$ cat src/rtl/ps2_pkg.sv
// Shared types and scan-code constants for the PS/2 keyboard front end.
package ps2_pkg;

  typedef enum logic [1:0] {IDLE, RECV, CHECK} rx_state_e;

  localparam logic [7:0] SC_BREAK  = 8'hF0;
  localparam logic [7:0] SC_EXT    = 8'hE0;
  localparam logic [7:0] SC_LSHIFT = 8'h12;
  localparam logic [7:0] SC_RSHIFT = 8'h59;
  localparam logic [7:0] SC_ENTER  = 8'h5A;
  localparam logic [7:0] SC_BAT    = 8'hAA;
  localparam logic [7:0] ASCII_CR  = 8'h0D;

  // data_par = {parity, data[7:0]}; odd parity means the XOR of all nine is 1.
  function automatic logic frame_ok(input logic [8:0] data_par, input logic stop);
    return (^data_par) & stop;
  endfunction

endpackage

$ cat src/rtl/ps2_scan_to_ascii.sv
// Set-2 make code to ASCII lookup; purely combinational.
module ps2_scan_to_ascii
  import ps2_pkg::*;
(
  input  logic [7:0] code,
  input  logic       shift,
  output logic [7:0] ascii,
  output logic       valid
);

  logic [7:0] base;
  logic [7:0] alt;

  always_comb begin
    base  = 8'h00;
    alt   = 8'h00;
    valid = 1'b1;
    case (code)
      8'h15: begin base = "q"; alt = "Q"; end
      8'h1D: begin base = "w"; alt = "W"; end
      8'h24: begin base = "e"; alt = "E"; end
      8'h2D: begin base = "r"; alt = "R"; end
      8'h2C: begin base = "t"; alt = "T"; end
      8'h35: begin base = "y"; alt = "Y"; end
      8'h3C: begin base = "u"; alt = "U"; end
      8'h43: begin base = "i"; alt = "I"; end
      8'h44: begin base = "o"; alt = "O"; end
      8'h4D: begin base = "p"; alt = "P"; end
      8'h1C: begin base = "a"; alt = "A"; end
      8'h1B: begin base = "s"; alt = "S"; end
      8'h23: begin base = "d"; alt = "D"; end
      8'h2B: begin base = "f"; alt = "F"; end
      8'h34: begin base = "g"; alt = "G"; end
      8'h33: begin base = "h"; alt = "H"; end
      8'h3B: begin base = "j"; alt = "J"; end
      8'h42: begin base = "k"; alt = "K"; end
      8'h4B: begin base = "l"; alt = "L"; end
      8'h1A: begin base = "z"; alt = "Z"; end
      8'h22: begin base = "x"; alt = "X"; end
      8'h21: begin base = "c"; alt = "C"; end
      8'h2A: begin base = "v"; alt = "V"; end
      8'h32: begin base = "b"; alt = "B"; end
      8'h31: begin base = "n"; alt = "N"; end
      8'h3A: begin base = "m"; alt = "M"; end
      8'h16: begin base = "1"; alt = "!"; end
      8'h1E: begin base = "2"; alt = "@"; end
      8'h26: begin base = "3"; alt = "#"; end
      8'h25: begin base = "4"; alt = "$"; end
      8'h2E: begin base = "5"; alt = "%"; end
      8'h36: begin base = "6"; alt = "^"; end
      8'h3D: begin base = "7"; alt = "&"; end
      8'h3E: begin base = "8"; alt = "*"; end
      8'h46: begin base = "9"; alt = "("; end
      8'h45: begin base = "0"; alt = ")"; end
      8'h29: begin base = 8'h20;    alt = 8'h20;    end
      8'h5A: begin base = ASCII_CR; alt = ASCII_CR; end
      8'h66: begin base = 8'h08;    alt = 8'h08;    end
      8'h41: begin base = ","; alt = "<"; end
      8'h49: begin base = "."; alt = ">"; end
      8'h4E: begin base = "-"; alt = "_"; end
      8'h55: begin base = "="; alt = "+"; end
      default: valid = 1'b0;
    endcase
    ascii = shift ? alt : base;
  end

endmodule

$ cat src/rtl/ps2_keyboard_ascii.sv
// PS/2 keyboard receiver: frame capture with parity/stop/timeout checks, then
// break/extended/shift tracking and ASCII write pulses for the LCD controller.
module ps2_keyboard_ascii
  import ps2_pkg::*;
#(
  parameter int TIMEOUT_CYCLES = 50000
)(
  input  logic       clock,
  input  logic       reset,
  input  logic       ps2_clk,
  input  logic       ps2_dat,
  output logic       write_en,
  output logic [7:0] data,
  output logic [7:0] scancode,
  output logic       scancode_valid,
  output logic       frame_err,
  output logic       shift_active
);

  localparam int TW = (TIMEOUT_CYCLES > 2) ? $clog2(TIMEOUT_CYCLES) : 1;
  localparam logic [TW-1:0] TMO_LAST = TW'(TIMEOUT_CYCLES - 1);

  logic clk_s1_q, clk_s2_q, clk_prev_q;
  logic dat_s1_q, dat_s2_q;
  logic fall_d;

  always_ff @(posedge clock or posedge reset) begin
    if (reset) begin
      clk_s1_q   <= 1'b1;
      clk_s2_q   <= 1'b1;
      clk_prev_q <= 1'b1;
      dat_s1_q   <= 1'b1;
      dat_s2_q   <= 1'b1;
    end else begin
      clk_s1_q   <= ps2_clk;
      clk_s2_q   <= clk_s1_q;
      clk_prev_q <= clk_s2_q;
      dat_s1_q   <= ps2_dat;
      dat_s2_q   <= dat_s1_q;
    end
  end

  assign fall_d = clk_prev_q & ~clk_s2_q;

  rx_state_e     state_q;
  logic [3:0]    bitcnt_q;
  logic [TW-1:0] tmo_q;
  logic [8:0]    bits_q;
  logic [7:0]    scancode_q;
  logic          scancode_valid_q;
  logic          frame_err_q;

  // The verdict is taken on the stop-bit fall itself, so scancode_valid is
  // high during the single CHECK cycle and the decoder acts one cycle later.
  always_ff @(posedge clock or posedge reset) begin
    if (reset) begin
      state_q          <= IDLE;
      bitcnt_q         <= '0;
      tmo_q            <= '0;
      bits_q           <= '0;
      scancode_q       <= '0;
      scancode_valid_q <= 1'b0;
      frame_err_q      <= 1'b0;
    end else begin
      scancode_valid_q <= 1'b0;
      frame_err_q      <= 1'b0;
      case (state_q)
        IDLE: begin
          tmo_q <= '0;
          if (fall_d && !dat_s2_q) begin
            state_q  <= RECV;
            bitcnt_q <= '0;
          end
        end
        RECV: begin
          if (fall_d) begin
            tmo_q <= '0;
            if (bitcnt_q == 4'd9) begin
              state_q <= CHECK;
              if (frame_ok(bits_q, dat_s2_q)) begin
                scancode_q       <= bits_q[7:0];
                scancode_valid_q <= 1'b1;
              end else begin
                frame_err_q <= 1'b1;
              end
            end else begin
              bits_q   <= {dat_s2_q, bits_q[8:1]};
              bitcnt_q <= bitcnt_q + 4'd1;
            end
          end else if (tmo_q == TMO_LAST) begin
            state_q     <= IDLE;
            bitcnt_q    <= '0;
            tmo_q       <= '0;
            frame_err_q <= 1'b1;
          end else begin
            tmo_q <= tmo_q + 1'b1;
          end
        end
        CHECK:   state_q <= IDLE;
        default: state_q <= IDLE;
      endcase
    end
  end

  logic       brk_q, ext_q, shift_l_q, shift_r_q;
  logic       write_en_q;
  logic [7:0] data_q;
  logic [7:0] key_ascii;
  logic       key_valid;

  ps2_scan_to_ascii u_xlate (
    .code  (scancode_q),
    .shift (shift_l_q | shift_r_q),
    .ascii (key_ascii),
    .valid (key_valid)
  );

  always_ff @(posedge clock or posedge reset) begin
    if (reset) begin
      brk_q      <= 1'b0;
      ext_q      <= 1'b0;
      shift_l_q  <= 1'b0;
      shift_r_q  <= 1'b0;
      write_en_q <= 1'b0;
      data_q     <= '0;
    end else begin
      write_en_q <= 1'b0;
      if (scancode_valid_q) begin
        if (scancode_q == SC_BREAK) begin
          brk_q <= 1'b1;
        end else if (scancode_q == SC_EXT) begin
          ext_q <= 1'b1;
        end else begin
          brk_q <= 1'b0;
          ext_q <= 1'b0;
          if (!ext_q && scancode_q == SC_LSHIFT) begin
            shift_l_q <= ~brk_q;
          end else if (!ext_q && scancode_q == SC_RSHIFT) begin
            shift_r_q <= ~brk_q;
          end else if (!brk_q && key_valid && scancode_q != SC_BAT &&
                       (!ext_q || scancode_q == SC_ENTER)) begin
            write_en_q <= 1'b1;
            data_q     <= key_ascii;
          end
        end
      end
    end
  end

  assign write_en       = write_en_q;
  assign data           = data_q;
  assign scancode       = scancode_q;
  assign scancode_valid = scancode_valid_q;
  assign frame_err      = frame_err_q;
  assign shift_active   = shift_l_q | shift_r_q;

endmodule

$ cat config.mk
export PLATFORM = ihp-sg13g2
export DESIGN_NAME = ps2_keyboard_ascii
export DESIGN_NICKNAME = d
export VERILOG_FILES = /design/src/rtl/ps2_pkg.sv /design/src/rtl/ps2_scan_to_ascii.sv /design/src/rtl/ps2_keyboard_ascii.sv
export SDC_FILE = /design/constraint.sdc
export NUM_CORES = 1
export LEC_CHECK = 0
export BUFFER_PORTS_ARGS = -buffer_cell sg13g2_buf_2
export CORE_ASPECT_RATIO = 1.25
export CORE_MARGIN = 17
export CORE_UTILIZATION = 55
export DETAILED_ROUTE_END_ITERATION = 10
export PLACE_DENSITY = 0.73
export SLEW_MARGIN = 20
export SYNTH_ARGS = -nofsm -noshare
export SYNTH_HDL_FRONTEND = slang
export SYNTH_SLANG_ARGS = --single-unit
export TNS_END_PERCENT = 20
$ cat constraint.sdc
create_clock -name clock -period 2.91 [get_ports clock]
set_clock_uncertainty 0.05 [all_clocks]
set_input_delay 0.7275 -clock clock [delete_from_list [all_inputs] [get_ports clock]]
set_output_delay 0.7275 -clock clock [all_outputs]
set_load 0.01 [all_outputs]
Word level (Yosys, flattened, before mapping):

Cells that the tools add are included.
W data, S select, Z words.

* output and inout bits: 20
* input port bits: 4
* flip-flop bits (word level): 59
* word-level logic and storage cells: 144

* multiplexer cells: 35
* eq/ne operators: 56
* bitwise gates (word level): 10
* reductions and logical operators: 23
* $add $sub $neg: 2

Operators with widths (count)
* $pmux W7 S43: 2
* $eq A8 B6 Y1 const B: 23
* $eq A8 B7 Y1 const B: 14
* $eq A8 B5 Y1 const B: 8
* $reduce_or A43 Y1: 1
* $mux W16: 2
* $pmux W16 S2: 1
* $mux W1: 19
* $add A16 B1 Y16 const B: 1
* $eq A16 B16 Y1 const B: 1
* $eq A8 B8 Y1 const B: 2
* $mux W4: 4
* $reduce_and A4 Y1: 3
* $ne A3 B3 Y1 const B: 3
* $reduce_xor A9 Y1: 1
* $mux W2: 4
* $ne A8 B8 Y1 const B: 1
* $pmux W4 S2: 1
* $mux W7: 1
* $not A1 Y1: 7
* $logic_and A1 B1 Y1: 6
* $reduce_and A3 Y1: 2
* $reduce_and A6 Y1: 1
* $reduce_and A5 Y1: 1
* other kinds (12): 17

Longest topological paths before layout:

* depth after elaboration: 12
* depth in mapped cells: 11
* gate-level depth less buffers: 7

Modules after synthesis:

Synthesis repeated with hierarchy kept, for this count alone.

* cell total of the unflattened synthesis: 474
* area, all modules: 7120.8 sq um

By module, submodules not included
* ps2_keyboard_ascii: cells each 266, instances 1, seq. area each 2890.3 sq um, area each 5076.6 sq um
* ps2_scan_to_ascii: cells each 208, instances 1, seq. area each 0.0 sq um, area each 2044.3 sq um

Worst setup path after synthesis:

OpenSTA, ideal clock, no wires.

* kind: register -> register
* start: register scancode_q[7] (netlist: scancode[7])
* end: register data_q[1] (netlist: data[1])
* library setup time: 0.122 ns
* slack: 1.367 ns
* period minus slack after synthesis: 1.543 ns
* path buffers: 3
* data required time: 2.738 ns
* arrival: 1.371 ns
* stages on the path, launching flop included: 11
* path through: dfrbpq_1 buf_16 or2_1 buf_4 nor2_1 buf_4 a221oi_1 mux2_1 nand4_1 or4_2 mux2_1

* word-level cells in the longest chain between the ends: 7
* elaborated cells between the ends (all ways): 64
* those cells by class: eq/ne (48); mux (4); bitwise (4); reduce/logical (8)

RTL lines
* from (decl): line ps2_keyboard_ascii.sv:49 `logic [7:0] scancode_q;`
* from (signal assigned): line ps2_keyboard_ascii.sv:81 `scancode_q <= bits_q[7:0];`
* $eq A8 B7 Y1 (tied with other cells): line ps2_scan_to_ascii.sv:18, ps2_keyboard_ascii.sv:141
* $reduce_or A43 Y1 (no source line)
* $mux W1: line ps2_scan_to_ascii.sv:18 `case (code)`
* $logic_and A1 B1 Y1 (3 in series): line ps2_keyboard_ascii.sv:140 `end else if (!brk_q && key_valid && scancode_q != SC_BAT &&`
* $reduce_and A6 Y1 (no source line)
* to (signal assigned): line ps2_keyboard_ascii.sv:143 `data_q <= key_ascii;`
* to (decl): line ps2_keyboard_ascii.sv:107 `logic [7:0] data_q;`

Several ways; a longest one is shown, not always the timed one.
A chain may end at the register's enable or synchronous reset.

Final worst setup path:

* start: register scancode_q[3] (netlist: scancode[3])
* end: register data_q[4] (netlist: data[4])

Same word-level chain as after synthesis.

==> run_results.csv <==
group,metric,value,unit
outcome,status,"complete, but fails checks",
outcome,violations,"max-fanout violations",
grt,grt_use_total,0.08177,
critical_path,worstPathRequired,3.07,ns
pwr,vdd_drop_max,0.001851,V
pwr,p_comb_frac,0.097,
sta,max_freq,450.8,MHz
finish,num-nets-final,488,
sta,timing.final.max_slew_violations,0,
sta,slew-limit-headroom,0.7525,
die,io_pins,24,
die,core_area,12630,µm²
clocking,cts_max_path_buffers,2,
finish,diodes,0,
routing,drc,0,
logic_synthesis,syn-mean-instance-area,16.19,µm²
sta,fin_crit_sh,0.7623,
die,die_h,161.0,µm
pwr,seq_power_share,0.590,
die,initial_core_util,0.5614,
logic_synthesis,syn_inst,438,
clocking,htree_levels,4,
placement,gp_congestion,0.5347,
critical_path,arrival,2.37,ns
logic_synthesis,ys_seq_area_frac,0.4006,
grt,grt_pass1_wl,20270,µm
pwr,p_per_area,284.0,nW/µm²
clocking,clock-sinks,58,
grt,overflow,0,
logic_synthesis,syn_nets,442,
sta,hold_violations,0,
routing,vias_per_cell,6.842,
pwr,p_sw_frac,0.1851,
grt,first_global_vias,3146,
pwr,p_leak,0.3657,µW
routing,drt-metal2-wl,6865,µm
logic_synthesis,synth-seq-cells,58,
critical_path,start_kind,"flip-flop",
die,std_cell_rows,33,
routing,drtIter0Drc,343,
sta,drv_fanout,1,
sta,setup_viol,0,
routing,dr.pass1.iters,5,
sta,whs,0.1436,ns
critical_path,cp-end-kind,"flip-flop",
sta,finalSetupTns,0,ns
clocking,postCtsResizedCells,0,
routing,wirelength,12530,µm
job,maxCapViolCount,0,
clocking,clk_pin_slew,0.03,ns
routing,wl_metal3,4613,µm
pwr,clkPwrFrac,0.313,
min_path,hold_path.class,"flip-flop to flip-flop",
routing,ant_nets,0,
clocking,cts_tree,"built",
logic_synthesis,synth.area.top_cells,"dfrbpq_1 40%, mux2_1 6.9%, o21ai_1 5.4%, buf_16 5.1%, nor2_1 4.2%",
clocking,ctsHoldBuffers,0,
clocking,numCtsBuffers,17,
clocking,cts_setup_buffers,0,
sta,rsz0062_at_grt,"no",
placement,dpl.hpwl,9751,µm
logic_synthesis,yosysWarnings,1,
logic_synthesis,post-synth-top-count-cell,"dfrbpq_1",
grt,grt_max_degree,17,
routing,wl_per_cell,25.68,µm
sta,min_period,2.218,ns
die,die_area,21820,µm²
pwr,p_switching,385.4,µW
routing,vias,3339,
routing,dr_wl_metal4,1053,µm
logic_synthesis,synth_top_cell_by_area,"dfrbpq_1",
placement,portBuffers,22,
die,dieWidth,135.6,µm
logic_synthesis,synthTopCellsByCount,"58 x dfrbpq_1, 42 x o21ai_1, 41 x nor2_1, 31 x nand2_1, 27 x mux2_1",
logic_synthesis,netlist_area,7092,µm²
finish,area_growth,3.377,%
die,taps,0,
routing,top_layer_used,"Metal4",
grt,grt_antenna_before_repair,0,
logic_synthesis,synth.top_cell.area_share,0.4006,
logic_synthesis,ys_types,40,
sta,tightest_slew,0.6206,ns
critical_path,crit_type,"flip-flop to flip-flop",
pwr,power.internal,1696,µW
clocking,clkLatencyLatePin,0.32,ns
critical_path,crit_fanout,8,
clocking,ctsRootBufferMaster,"buf_4",
finish,drive_gt1_frac,0.1270,
logic_synthesis,synth-main-ff-cell,"dfrbpq_1",
final timing paths:
kind	start	endpoint	slack, ns	depth (start not counted)
worst max-delay path	scancode[3]	data[4]	0.69	9
max in group asynchronous	reset	data[3]	1.52	4
worst max register to register	scancode[3]	data[4]	0.69	9
min in group asynchronous	reset	bits_q[2]	0.76	2
worst min-delay path	clk_s1_q	clk_s2_q	0.14	0
worst min register to register	clk_s1_q	clk_s2_q	0.14	0
cells by family after synthesis:
| kind of cell | synth area share |
|---|---|
| simple gates | 0.2645 |
| other cells | 0.001023 |
| mux | 0.06908 |
| flops | 0.4006 |
| buf+inv | 0.1062 |
| xor+xnor | 0.02661 |
| compound gates | 0.1319 |
routing by layer:
layer | GRT usage | vias to the layer above
Metal5 | 0 | -
Metal4 | 0.008703 | 0
Metal3 | 0.1056 | 156
Metal2 | 0.2259 | 1505
Metal1 | - | 1678
power by group through the flow:
stage,Combinational (µW),Clock (µW),Sequential [µW]
6_report,202,651,1230
5_1_grt,223,706,1240
3_5_place_dp,202,0,1240
2_1_floorplan,173,0,1220
4_1_cts,203,662,1230
3_3_place_gp,192,0,1240
cell usage in the layout (no fill, tap or decap), types with 2 or more instances in the layout:
master and n:
a22oi_1 14, buf_1 37, and3_1 2, nor2_2 4, a21o_1 7, nor4_2 5
xor2_1 4, nand4_1 10, nand3_1 13, or4_1 2, nand2b_1 13, and2_1 11
or2_1 4, nor3_1 11, mux2_1 27, nor2b_2 2, nor3_2 2, dfrbpq_1 58
o21ai_1 42, nand3b_1 7, a221oi_1 6, buf_2 22, a21oi_1 25, nand2b_2 5
nand2_1 31, buf_8 16, and4_1 5, nor4_1 8, inv_1 23, xnor2_1 9
nor2b_1 15, nor2_1 41
worst max-delay path, cell delays in order (launching register included):
cell and delay (ns):
dfrbpq_1 0.20, buf_1 0.16, buf_1 0.18, nor2b_1 0.16
and2_1 0.16, a22oi_1 0.09, nor3_1 0.20, nor4_2 0.10
a221oi_1 0.52, mux2_1 0.28
stage by stage:
step,cells,area [µm²],setup slack [ns],util,total power [µW]
floorplan,438,7092,0.9076,-,1393
global placement,465,6907,0.7833,0.5467,1428
detailed placement,465,6907,0.6873,0.5467,1441
CTS,488,7332,0.7053,0.5804,2094
global route,488,7332,0.5020,0.5804,2164
finish,488,7332,0.6917,0.5804,2082
area by class of cell:
| class | count | area, µm² |
|---|---|---|
| Multi-Input combinational cell | 329 | 3491 |
| Clock buffer | 17 | 391.9 |
| Sequential cell | 58 | 2841 |
| Clock inverter | 6 | 32.66 |
| Fill cell | 698 | 5302 |
| Timing Repair Buffer | 59 | 468.1 |
| Tie cell | 1 | 7.258 |
| Inverter | 18 | 99.79 |
registers in the layout, summed over array words and instances (netlist names), 2 cells and up:
register  count
bitcnt_q      4
bits_q        9
data          7
scancode      8
state_q       2
tmo_q        16
Note: power is estimated with default switching activity, not from simulation.
